--- config.mk ---
export PLATFORM = asap7
export DESIGN_NAME = oc_fifteen_pattern_gen_flat
export DESIGN_NICKNAME = d
export VERILOG_FILES = /design/src/rtl/oc_pkg.sv /design/src/rtl/oc_fifteen_pattern_gen_if.sv /design/src/rtl/oc_lfsr4.sv /design/src/rtl/oc_fifteen_pattern_gen.sv /design/src/flat_wrapper.sv
export SDC_FILE = /design/constraint.sdc
export NUM_CORES = 1
export LEC_CHECK = 0
export BUFFER_PORTS_ARGS = -buffer_cell BUFx3_ASAP7_75t_R
export CAP_MARGIN = 20
export CORE_ASPECT_RATIO = 1.2
export CORE_MARGIN = 1.5
export CORE_UTILIZATION = 50
export CORNER = WC
export CTS_CLUSTER_DIAMETER = 10
export DETAILED_ROUTE_END_ITERATION = 6
export PLACE_DENSITY = 0.77
export SETUP_SLACK_MARGIN = 50.0
export SLEW_MARGIN = 20
export SYNTH_ARGS = -nofsm -noshare
export SYNTH_HDL_FRONTEND = slang
export SYNTH_SLANG_ARGS = --single-unit
--- constraint.sdc ---
# times in ps, capacitances in fF
create_clock -name clk -period 644 [get_ports clk]
set_input_delay 128.8 -clock clk [delete_from_list [all_inputs] [get_ports clk]]
set_output_delay 128.8 -clock clk [all_outputs]
set_load 0.5 [all_outputs]
--- src/rtl/oc_pkg.sv ---
// oc_pkg: shared constants, state encoding and LFSR helper for oc_fifteen_pattern_gen
package oc_pkg;
   localparam int N     = 15;
   localparam int CNT_W = 4;
   typedef enum logic [1:0] {IDLE, FILL, DONE} state_t;
   localparam logic [3:0] LFSR_SEED = 4'b0001;
   localparam logic [3:0] LFSR_TAPS = 4'b1100;
   function automatic logic [3:0] lfsr_next(input logic [3:0] q);
      return {q[2:0], ^(q & LFSR_TAPS)};
   endfunction
endpackage

--- src/rtl/oc_fifteen_pattern_gen_if.sv ---
// oc_fifteen_pattern_gen_if: request/result bundle between pattern generator and its driver
interface oc_fifteen_pattern_gen_if #(
   parameter int N     = oc_pkg::N,
   parameter int CNT_W = oc_pkg::CNT_W
);
   logic             start;
   logic [CNT_W-1:0] count;
   logic             ready;
   logic             busy;
   logic             done;
   logic [N-1:0]     vec;
   logic [CNT_W-1:0] count_q;
   modport master (output start, count, input ready, busy, done, vec, count_q);
   modport slave  (input start, count, output ready, busy, done, vec, count_q);
endinterface

--- src/rtl/oc_lfsr4.sv ---
// oc_lfsr4: 4-bit maximal LFSR (x^4+x^3+1) that steps only when adv is high
module oc_lfsr4
   import oc_pkg::*;
(
   input  logic       clk,
   input  logic       rst,
   input  logic       adv,
   output logic [3:0] q
);
   logic [3:0] q_d, q_q;
   // step on request, otherwise hold
   always_comb q_d = adv ? lfsr_next(q_q) : q_q;
   // state register, seeded on reset only so jobs keep walking the sequence
   always_ff @(posedge clk) q_q <= rst ? LFSR_SEED : q_d;
   assign q = q_q;
endmodule

--- src/rtl/oc_fifteen_pattern_gen.sv ---
// oc_fifteen_pattern_gen: builds a 15-bit vector with exactly count ones, one bit per clock; OCG_SCRAMBLE_EN selects LFSR bit placement
module oc_fifteen_pattern_gen
   import oc_pkg::*;
#(
   parameter int N     = oc_pkg::N,
   parameter int CNT_W = oc_pkg::CNT_W
)(
   input logic                    clk,
   input logic                    rst,
   oc_fifteen_pattern_gen_if.slave bus
);
   state_t           state_d, state_q;
   logic [CNT_W-1:0] rem_d, rem_q;
   logic [CNT_W-1:0] cnt_d, cnt_q;
   logic [N-1:0]     vec_d, vec_q;
   logic [N-1:0]     set_vec;
   logic             ready_q, busy_q, done_q;
`ifdef OCG_SCRAMBLE_EN
   logic [3:0] lfsr;
   logic       set;
   assign set = (state_q == FILL) && (rem_q != '0);
   oc_lfsr4 u_lfsr (.clk(clk), .rst(rst), .adv(set), .q(lfsr));
   assign set_vec = vec_q | (N'(1) << (lfsr - 4'd1));
`else
   assign set_vec = {vec_q[N-2:0], 1'b1};
`endif
   // next-state and datapath: accept, fill one bit per cycle, single done cycle
   always_comb begin
      state_d = state_q;
      rem_d   = rem_q;
      cnt_d   = cnt_q;
      vec_d   = vec_q;
      case (state_q)
         IDLE: if (bus.start) begin
            state_d = FILL;
            rem_d   = bus.count;
            cnt_d   = bus.count;
            vec_d   = '0;
         end
         FILL: if (rem_q != '0) begin
            vec_d = set_vec;
            rem_d = rem_q - 1'b1;
         end else state_d = DONE;
         DONE: state_d = IDLE;
         default: state_d = IDLE;
      endcase
   end
   // registers, status outputs decoded from the next state so they are flops
   always_ff @(posedge clk) begin
      if (rst) begin
         state_q <= IDLE;
         rem_q   <= '0;
         cnt_q   <= '0;
         vec_q   <= '0;
         ready_q <= 1'b1;
         busy_q  <= 1'b0;
         done_q  <= 1'b0;
      end else begin
         state_q <= state_d;
         rem_q   <= rem_d;
         cnt_q   <= cnt_d;
         vec_q   <= vec_d;
         ready_q <= state_d == IDLE;
         busy_q  <= state_d == FILL;
         done_q  <= state_d == DONE;
      end
   end
   assign bus.ready   = ready_q;
   assign bus.busy    = busy_q;
   assign bus.done    = done_q;
   assign bus.vec     = vec_q;
   assign bus.count_q = cnt_q;
endmodule

--- src/flat_wrapper.sv ---
// flat-port wrapper written by rule: the top's interface ports become plain ports
module oc_fifteen_pattern_gen_flat import oc_pkg::*;
#(
   parameter int N     = oc_pkg::N,
   parameter int CNT_W = oc_pkg::CNT_W
)
  (clk, rst, bus_start, bus_count, bus_ready, bus_busy, bus_done, bus_vec, bus_count_q);
  oc_fifteen_pattern_gen_if #(.N(N), .CNT_W(CNT_W)) bus_i ();
  input logic clk;
  input logic rst;
  input wire logic [$bits(bus_i.start)-1:0] bus_start;
  input wire logic [$bits(bus_i.count)-1:0] bus_count;
  output wire logic [$bits(bus_i.ready)-1:0] bus_ready;
  output wire logic [$bits(bus_i.busy)-1:0] bus_busy;
  output wire logic [$bits(bus_i.done)-1:0] bus_done;
  output wire logic [$bits(bus_i.vec)-1:0] bus_vec;
  output wire logic [$bits(bus_i.count_q)-1:0] bus_count_q;
  assign bus_i.start = bus_start;
  assign bus_i.count = bus_count;
  assign bus_ready = bus_i.ready;
  assign bus_busy = bus_i.busy;
  assign bus_done = bus_i.done;
  assign bus_vec = bus_i.vec;
  assign bus_count_q = bus_i.count_q;
  oc_fifteen_pattern_gen #(.N(N), .CNT_W(CNT_W)) u_core (.clk(clk), .rst(rst), .bus(bus_i));
endmodule
==> results by group, run 1 <==
Floorplan
  – Initial Utilization: 52.7%
  – Die footprint: 80.1 um^2
  – Top Ports: 29
  – Core ar.: 33.5 um^2
  – Die X: 8.42 um
  – Rows: 23
  – Die Y: between 9 and 10 um

Timing
  – RSZ-0062 raised after global routing: false
  – Fin crit period: 420 ps
  – Period utilisation layout: 65.2%
  – Setup violators final: 0
  – Final Hold Fails: 0
  – Worst clock skew: 7.33 ps
  – Fin. max-slew vios: 0
  – Worst-margin pin slew: roughly 200 ps
  – Max-slew headroom: between 30% and 40%
  – Fmax: 2380 MHz
  – Fin Setup TNS: 0 ps

Final layout
  – Fraction of layout cells with a size suffix above 1: 39.0%
  – Final Util: 62.5%
  – Commonest cells after routing, fill and taps aside: BUFx3, DFFHQNx1, INVx1
  – Register area: 7.58 um^2
  – Antenna cell count: 0
  – Most common cell after layout, fill and taps aside: BUFx3
  – Filler cell count: between 150 and 200
  – Area delta synth->final: 18.7%
  – Multi-input gate area: 7.77 um^2
  – Nets: 172

Route
  – DRC: 0
  – Routed wire length per instance: between 1 and 1.5 um
  – Via count: 1,137
  – DRT iter0 DRCs: 23
  – DRT Wirelength: 301 um
  – Drt first pass iters: 3
  – Vias/cell: 5.41
  – Antenna Nets Post-Route: 0

Power and ir drop
  – Comb power frac: 21.2%
  – Switching Share: 28.0%
  – Clock share of power: 22.5%
  – Seq pwr share: 56.4%
  – Maximum VDD drop: 1.98 mV
  – Int Power: about 0.054 mW
  – PwrDens: about 3600 mW/mm^2
  – Leakage power: 285 nW
  – NetSw: 0.0212 mW

Worst setup path
  – Worst path max stage delay: between 100 and 150 ps
  – Critical path arrival: about 470 ps
  – Crit path buf inv count: 0
  – Critical path's slowest cell: OR3x2
  – Crit path max fanout: 32
  – CP top delay family: simple AND/OR/NAND/NOR gates
  – CP endpoint kind: register
  – Crit start category: register
  – CP Class: register to register
  – CP Cell Sequence: AND4x1 > OR3x2 > NAND2x1 > OA211x2
  – Worst EP required: 699 ps
  – Register-to-register setup slack: 224 ps

Clocking
  – PostCTS Resize Cnt: 0
  – H-Tree Depth: 1
  – Insertion delay to the later sink of the worst-skew pair: 74 ps
  – Root Driver: BUFx2
  – Worst-path clk slew: 67 ps
  – Cts hold-fix bufs: 0
  – TritonCTS clock tree: built
  – Postcts setup bufs: 0
  – Clock Sinks: 26
  – Max Root-Sink Buffers: 2
  – CTS Buf Count: 3

GRT
  – GRT Residual Overflow: 0
  – First-pass GRT wire length: 510 um
  – Vias in the first global route: approximately 1,200
  – GRT Overall Usage: 4.91%
  – Largest net degree at the start of global routing: 33

Logic synthesis
  – Synth area leader: DFFHQNx1
  – Synth warn: 1
  – Yosys top cell area share: a little over two fifths
  – FF+latch count, synth: 26
  – Sequential element share of the synthesized area: 42.9%
  – Synth cell types: 24
  – Synth Cell Area: 17.7 um^2
  – Synthesized netlist cell count: roughly 140
  – Syn_nets: 150
  – Largest cells by area after synthesis: DFFHQNx1, AND3x1, NOR2x1, OA21x2, INVx1
  – Syn Area/Cell: about 0.12 um^2

Placed design
  – Buffers added on ports: 28
  – Final GP Congestion: 0.508
  – HPWL after DPL: 234 um

Outcome
  – Outcome: finished, final reports clean

Worst hold path
  – Worst hold path class: input port to register

Job
  – Max-capacitance violation count: 0
area by class of cell:
class,count,share of cell area [%]
clock buffer,4,1.60
inverter,26,5.64
multi-input combinational,78,37.1
sequential,26,36.2
tap,46,6.40
timing repair buffer,30,13.1
layer usage:
layer | routed length, um | vias up | GRT usage [%]
M1 | - | 498 | -
M7 | 0 | - | 0
M3 | 139 | 49 | 9.62
M4 | 22 | 17 | 1.88
M6 | 0 | 0 | 0
M2 | 125 | 573 | 10.7
M5 | 13 | 0 | 1.67
logic make-up after synthesis:
family / share of synthesized area (%)
buffers and inverters: 13.0
AND/OR/NAND/NOR: 24.4
flip-flops: 42.9
AO/OA/AOI/OAI: 19.7
sequential cells by signal (all words and copies together) (netlist names):
| name | flops |
|---|---|
| u_core.bus.count_q | 4 |
| u_core.bus.busy | 1 |
| u_core.bus.ready | 1 |
| u_core.bus.vec | 15 |
| u_core.state_q | 1 |
| u_core.rem_q | 4 |
power by group through the flow:
stage | registers (mW) | clock network, mW | logic [mW]
6_report | 0.0427 | 0.0170 | 0.0160
3_3_place_gp | 0.0442 | 0 | 0.0152
4_1_cts | 0.0427 | 0.0172 | 0.0162
2_1_floorplan | 0.0440 | 0 | 0.0141
5_1_grt | 0.0429 | 0.0183 | 0.0170
3_5_place_dp | 0.0442 | 0 | 0.0162
worst register-to-register path: stages, from the launching register on:
cell and delay, ps:
DFFHQNx1 120, AND4x1 39, OR3x2 121, NAND2x1 68, OA211x2 53
worst paths after layout:
check	cells after the start	from	endpoint
setup reg to reg	4	u_core.rem_q[0]	u_core.rem_q[1]
hold reg to reg	1	u_core.bus.count_q[3]	u_core.bus.count_q[3]
setup / recovery	4	u_core.rem_q[0]	u_core.rem_q[1]
hold / removal	2	rst	u_core.bus.count_q[3]
Yosys cell counts:
cell and instances:
AO221x1 1, AOI221x1 1, NAND3x1 1, AOI211x1 2
BUFx6f 2, NAND2x1 3, AO22x1 1, AO21x1 2
OR2x2 2, AND2x2 3, INVx2 1, OR3x1 1
INVx3 1, AND4x1 1, AOI21x1 1, DFFHQNx1 26
BUFx2 9, OA211x2 7, OR3x2 1, NOR2x1 18
OA21x2 15, INVx1 24, BUFx3 2, AND3x1 18
per-stage QoR:
step / power (mW) / setup WS [ps] / cells / instance area [um^2] / hold slack (ps)
6_report: 0.0757 / 224 / 210 / 21.0 / 64.2
5_1_grt: 0.0782 / 210 / 210 / 21.0 / 61.7
4_1_cts: 0.0761 / 222 / 210 / 21.0 / 62.7
3_5_place_dp: 0.0604 / 229 / 206 / 20.6 / 85.8
3_3_place_gp: 0.0594 / 212 / 204 / 20.3 / 86.9
2_1_floorplan: 0.0581 / 299 / 143 / 17.7 / 82.7
No activity file was read; power rests on OpenSTA's default activity.
==> run 2: changes to the inputs <==
Settings changed: ABC_AREA set to 1, PLACE_DENSITY 0.77 to 0.79.
Clock period 644 ps to 340 ps, I/O delays scaled along.
==> run 2 against run 1 <==
Clock skew is 0.11 ps lower. Critical path depth is 3 higher. Worst hold slack worse by 49 ps. Clock-buffer cell count stayed put. Total power is 130% higher. Via count is 33% higher. First-iteration DRC count is 52% higher. Global-route usage is 0.34 points higher. Clock power is 94% higher. Synthesized cell count is 5.6% higher. Flip-flop and latch count stayed put. Die area is 11% higher.
==> results by group, run 2 <==
Clocking
  – TritonCTS clock tree: built
  – H-Tree Depth: 1
  – Max Root-Sink Buffers: 2
  – Clock Sinks: 26
  – Root Driver: BUFx2
  – CTS Buf Count: 3
  – Cts hold-fix bufs: 0
  – Worst-path clk slew: approximately 69 ps
  – Insertion delay to the later sink of the worst-skew pair: 75 ps

Timing
  – Hold slack: between 15 and 20 ps
  – Max-slew headroom: between 40% and 50%
  – Worst-margin pin slew: 167 ps
  – Fmax: roughly 3000 MHz
  – Worst clock skew: around 7.2 ps
  – Final Hold Fails: 0
  – RSZ-0062 raised after global routing: true
  – Setup violators final: 0
  – Fin crit period: 333 ps
  – Fin. max-slew vios: 0
  – Period utilisation layout: 97.9%

Route
  – DRC: 0
  – Routed wire length per instance: 1.50 um
  – Vias/cell: 5.51
  – Antenna Nets Post-Route: 0
  – Drt first pass iters: 3
  – DRT Wirelength: 412 um
  – DRT iter0 DRCs: 35
  – Wire length on M4: 21 um
  – Highest metal used: M5
  – Wire length on M2: around 150 um
  – M3 Routed Length: 227 um
  – Via count: around 1,500

Final layout
  – Most common cell after layout, fill and taps aside: BUFx3
  – Nets: between 200 and 250
  – Filler cell count: 187
  – Multi-input gate area: 10.7 um^2
  – Antenna cell count: 0
  – Max reg flops: 15
  – Register area: ~7.6 um^2
  – Commonest cells after routing, fill and taps aside: BUFx3, BUFx2, DFFHQNx1
  – Area delta synth->final: 39.2%
  – Fraction of layout cells with a size suffix above 1: 52.9%
  – Final Util: between 70 and 80%
  – Post-route non-filler standard cell count: 275
  – Post-route cell area: around 29 um^2

Floorplan
  – Top Ports: 29
  – Rows: 25
  – Die X: 8.86 um
  – Core ar.: 39.4 um^2
  – Initial Utilization: 52.3%
  – Die Y: 10.0 um
  – Die footprint: 88.8 um^2

Power and ir drop
  – Leakage power: 418 nW
  – Maximum VDD drop: 3.90 mV
  – Power Total: between 0.15 and 0.2 mW
  – PwrDens: 6030 mW/mm^2

Placed design
  – Buffers added on ports: 28
  – Dpl cell area: 24.2 um^2
  – Final GP Congestion: about 0.47
  – Placed Cells: about 230
  – HPWL after DPL: 272 um

Logic synthesis
  – Sequential element share of the synthesized area: 36.9%
  – Leading register cell type out of synthesis: DFFHQNx1
  – Largest cells by area after synthesis: DFFHQNx1, NAND3x1, AOI21x1, NAND2x1, OA21x2
  – Syn Area/Cell: about 0.14 um^2
  – Synth Cell Area: just over 20 um^2
  – Yosys top cell area share: 36.9%
  – Post-synth top cells: DFFHQNx1, NAND2x1, INVx1
  – FF+latch count, synth: 26
  – Synth area leader: DFFHQNx1
  – Synth warn: 1
  – Asr flop ratio synth: 0%
  – Synth cell types: 20
  – Most common cell in the synthesized netlist: DFFHQNx1
  – Synthesized netlist cell count: 151
  – Syn_nets: 158

Worst setup path
  – Critical path's slowest cell: DFFHQNx2
  – CP Cell Sequence: INVx5 > NOR2x2 > OAI21x1 > BUFx6f > INVx8 > NAND2x1 > AOI21x1
  – CP Class: register to register
  – Worst path max stage delay: 123 ps
  – Crit path max fanout: 8
  – Critical path arrival: 386 ps
  – Crit start category: register
  – Worst EP required: 394 ps
  – CP endpoint kind: register

Outcome
  – Outcome: finished, final reports clean

GRT
  – Vias in the first global route: 1,389
  – Largest net degree at the start of global routing: 19
  – GRT Overall Usage: 5.25%
  – GRT Residual Overflow: 0
  – First-pass GRT wire length: 611 um

Job
  – Max-capacitance violation count: 0

Worst hold path
  – Worst hold path class: input port to register
-- run 2: cell type report --
class	count	area share (%)
inverters	31	6.31
repair buffers	75	23.1
multi-input cells	88	37.5
well taps	50	5.09
repair inverters	1	0.305
clock buffers	4	1.17
flip-flops and latches	26	26.5
-- run 2: path summary, 6_finish.rpt --
kind | from | to | slack, ps | cells past startpoint
worst max-delay path | u_core.state_q[1] | u_core.bus.vec[7] | 7 | 7
worst min register to register | u_core.rem_q[3] | u_core.rem_q[3] | 127 | 4
worst max register to register | u_core.state_q[1] | u_core.bus.vec[7] | 7 | 7
worst min-delay path | bus_count[2] | u_core.bus.count_q[2] | 15 | 2
-- run 2: report_power, final --
group | total [mW] | leakage (nW) | switching (mW) | internal (mW)
sequential | 0.0793 | 69.0 | 0.00223 | 0.0770
combinational | 0.0605 | 344 | 0.0329 | 0.0272
clock | 0.0330 | 4.71 | 0.0217 | 0.0113
total | 0.173 | 418 | 0.0568 | 0.116
-- run 2: timing repair --
action | in CTS | in global routing
gates cloned | 1 | 2
setup buffers | 16 | 21
pin swaps | 2 | 2
endpoints found under the setup margin | 40 | 43
resized for setup | 14 | 13
-- run 2: cell families (layout without fill, tap and decap cells) --
family | after synthesis | after routing | synth area share [%]
XOR/XNOR | 1 | 1 | 0.780
AND/OR/NAND/NOR | 49 | 50 | 29.1
flip-flops | 26 | 26 | 36.9
buffers and inverters | 38 | 111 | 13.3
AO/OA/AOI/OAI | 37 | 37 | 20.1
-- run 2: stage by stage --
step	TNS, ps	setup slack [ps]
finish	0	7.12
global route	-27.9	-4.89
CTS	0	9.43
detailed placement	0	5.98
global placement	0	11.0
floorplan	0	24.9
-- run 2: metal layers --
layer  up-vias  track usage [%]
M4          21             1.35
M2         820             11.2
M1         619                -
M5           0             1.47
M3          56             11.2
M7           -                0
M6           0                0
-- run 2: worst max-delay path, delay by kind of cell (launching register included) --
kind	cells	cell delay, ps
AO/OA/AOI/OAI	2	66
AND/OR/NAND/NOR	2	35
buffers and inverters	3	85
flip-flops	1	123
==> run 3: changes to the inputs <==
Settings changed: CTS_BUF_LIST set to BUFx8_ASAP7_75t_R.
==> run 3 against run 2 <==
Flip-flop and latch count unchanged. Non-clock buffer count shrank 21. Routed wire length down 6.6%. Sequential power is 0.8% higher. Fmax increased by 1.1%. Design area is 0.31% lower. Clock skew decreased by 4.2 ps. Via count down 7.8%. Clock-buffer cell count stayed put. Critical endpoint is now u_core.bus.vec[12]. Largest cell class unchanged.
==> results by group, run 3 (synthesis gave the netlist of run 2 again) <==
Outcome
  – Outcome: finished, final reports clean

Clocking
  – Clock Sinks: 26
  – Root Driver: BUFx8
  – Insertion delay to the later sink of the worst-skew pair: 66 ps
  – CTS Buf Count: 3
  – Worst-path clk slew: approximately 27 ps
  – Cts hold-fix bufs: 0
  – TritonCTS clock tree: built
  – H-Tree Depth: 1
  – Max Root-Sink Buffers: 2

Floorplan
  – Die X: 8.86 um
  – Rows: 25
  – Initial Utilization: 52.3%
  – Top Ports: 29
  – Die Y: 10.0 um
  – Core ar.: a little under 40 um^2
  – Die footprint: 88.8 um^2

Final layout
  – Max reg flops: 15
  – Post-route non-filler standard cell count: 253
  – Area delta synth->final: 38.8%
  – Nets: approximately 210
  – Post-route cell area: 28.5 um^2
  – Fraction of layout cells with a size suffix above 1: a little under three fifths
  – Most common cell after layout, fill and taps aside: BUFx3
  – Antenna cell count: 0
  – Commonest cells after routing, fill and taps aside: BUFx3, DFFHQNx1, AOI21x1

Placed design
  – Dpl cell area: 24.2 um^2
  – Buffers added on ports: 28
  – HPWL after DPL: 272 um
  – Placed Cells: 231
  – Final GP Congestion: 0.473

Power and ir drop
  – Int Power: 0.134 mW
  – Switching Share: a little under a third
  – Maximum VDD drop: 6.28 mV
  – NetSw: 0.0595 mW
  – Comb power frac: roughly a third
  – Seq pwr share: 41.1%
  – Leakage power: between 300 and 400 nW
  – Power Total: 0.194 mW
  – Clock share of power: 27.4%
  – PwrDens: 6810 mW/mm^2

Worst setup path
  – Worst path max stage delay: roughly 100 ps
  – Worst EP required: 382 ps
  – Crit path max fanout: 8
  – Crit path buf inv count: 3
  – CP endpoint kind: register
  – CP top delay family: buffers and inverters
  – CP Cell Sequence: BUFx3 > NOR2x2 > OAI21x1 > BUFx6f > INVx8 > NAND2x2 > AOI21x1
  – CP Class: register to register
  – Critical path arrival: 371 ps
  – Critical path's slowest cell: DFFHQNx1
  – Crit start category: register

GRT
  – GR Layer Usage M3: 11.8%
  – Vias in the first global route: 1,359
  – Gr busiest metal: M3
  – Largest net degree at the start of global routing: 19
  – First-pass GRT wire length: 627 um
  – GRT Residual Overflow: 0
  – GRT Overall Usage: 5.47%
  – M2 usage: 11.7%
  – Grt M4 use: 1.21%

Timing
  – Setup violators final: 0
  – Worst-margin pin slew: 170 ps
  – Fin. max-slew vios: 0
  – Max-slew headroom: between 40% and 50%
  – Final Hold Fails: 0
  – RSZ-0062 raised after global routing: true
  – Fin Setup TNS: 0 ps
  – Period utilisation layout: between 90% and 100%
  – Fin crit period: 329 ps
  – Fmax: 3040 MHz
  – Worst clock skew: slightly above 3 ps

Job
  – Max-capacitance violation count: 0

Route
  – Vias/cell: 5.52
  – Drt first pass iters: 4
  – Antenna Nets Post-Route: 0
  – Routed wire length per instance: 1.52 um
  – DRT iter0 DRCs: 23
  – DRT Wirelength: a little under 400 um
  – DRC: 0
  – Via count: 1,397

Worst hold path
  – Worst hold path class: input port to register
==> run 3: changes by cell type in the layout (fill, tap and decap cells not counted), sizes merged <==
cell / delta
BUF: -21
NAND3: -1
==> run 3: worst paths after layout <==
path / from / slack, ps / end / cells past startpoint
worst min register to register: u_core.bus.vec[2] / 102 / u_core.bus.vec[3] / 3
worst max register to register: u_core.bus.busy / 11 / u_core.bus.vec[12] / 7
worst min-delay path: bus_count[2] / 36 / u_core.bus.count_q[2] / 2
worst max-delay path: u_core.bus.busy / 11 / u_core.bus.vec[12] / 7
==> run 3: stage by stage <==
stage | utilization, % | setup slack, ps | hold slack [ps]
6_report | 72.5 | 10.7 | 36.3
5_1_grt | 72.5 | 0.134 | 36.2
4_1_cts | 69.6 | 23.8 | 37.1
3_5_place_dp | 61.4 | 5.98 | 108
3_3_place_gp | 61.4 | 11.0 | 105
2_1_floorplan | - | 24.9 | 85.1
==> run 3: cell type report <==
type / count / area [um^2]
Multi-Input combinational cell: 87 / 11.9
Fill cell: 183 / 10.8
Sequential cell: 26 / 7.60
Timing Repair Buffer: 54 / 5.02
Inverter: 31 / 1.75
Tap cell: 50 / 1.46
Clock buffer: 4 / 0.700
Timing Repair inverter: 1 / 0.146
==> run 3: power groups by stage <==
stage,combinational [mW],clock (mW),sequential (mW)
floorplan,0.0393,0,0.0839
global route,0.0639,0.0559,0.0800
finish,0.0613,0.0532,0.0799
detailed placement,0.0459,0,0.0828
global placement,0.0450,0,0.0828
CTS,0.0567,0.0539,0.0801
==> run 3: worst register-to-register path: stages (launching register included) <==
cell and delay (ps):
DFFHQNx1 97, BUFx3 42, NOR2x2 19, OAI21x1 37
BUFx6f 47, INVx8 25, NAND2x2 21, AOI21x1 17
==> run 3: per-layer routing <==
metal | routed length [um] | up-vias | share of wire (%)
M7 | 0 | - | 0
M6 | 0 | 0 | 0
M5 | 14 | 0 | 3.6
M4 | 22 | 21 | 5.7
M3 | 203 | 66 | 53
M2 | 145 | 739 | 38
M1 | - | 571 | -
==> run 3: what timing repair did <==
action	CTS	global route
pin swaps	6	10
resized for setup	27	17
setup endpoints to repair	26	29
setup buffers	8	7
gates cloned	2	1
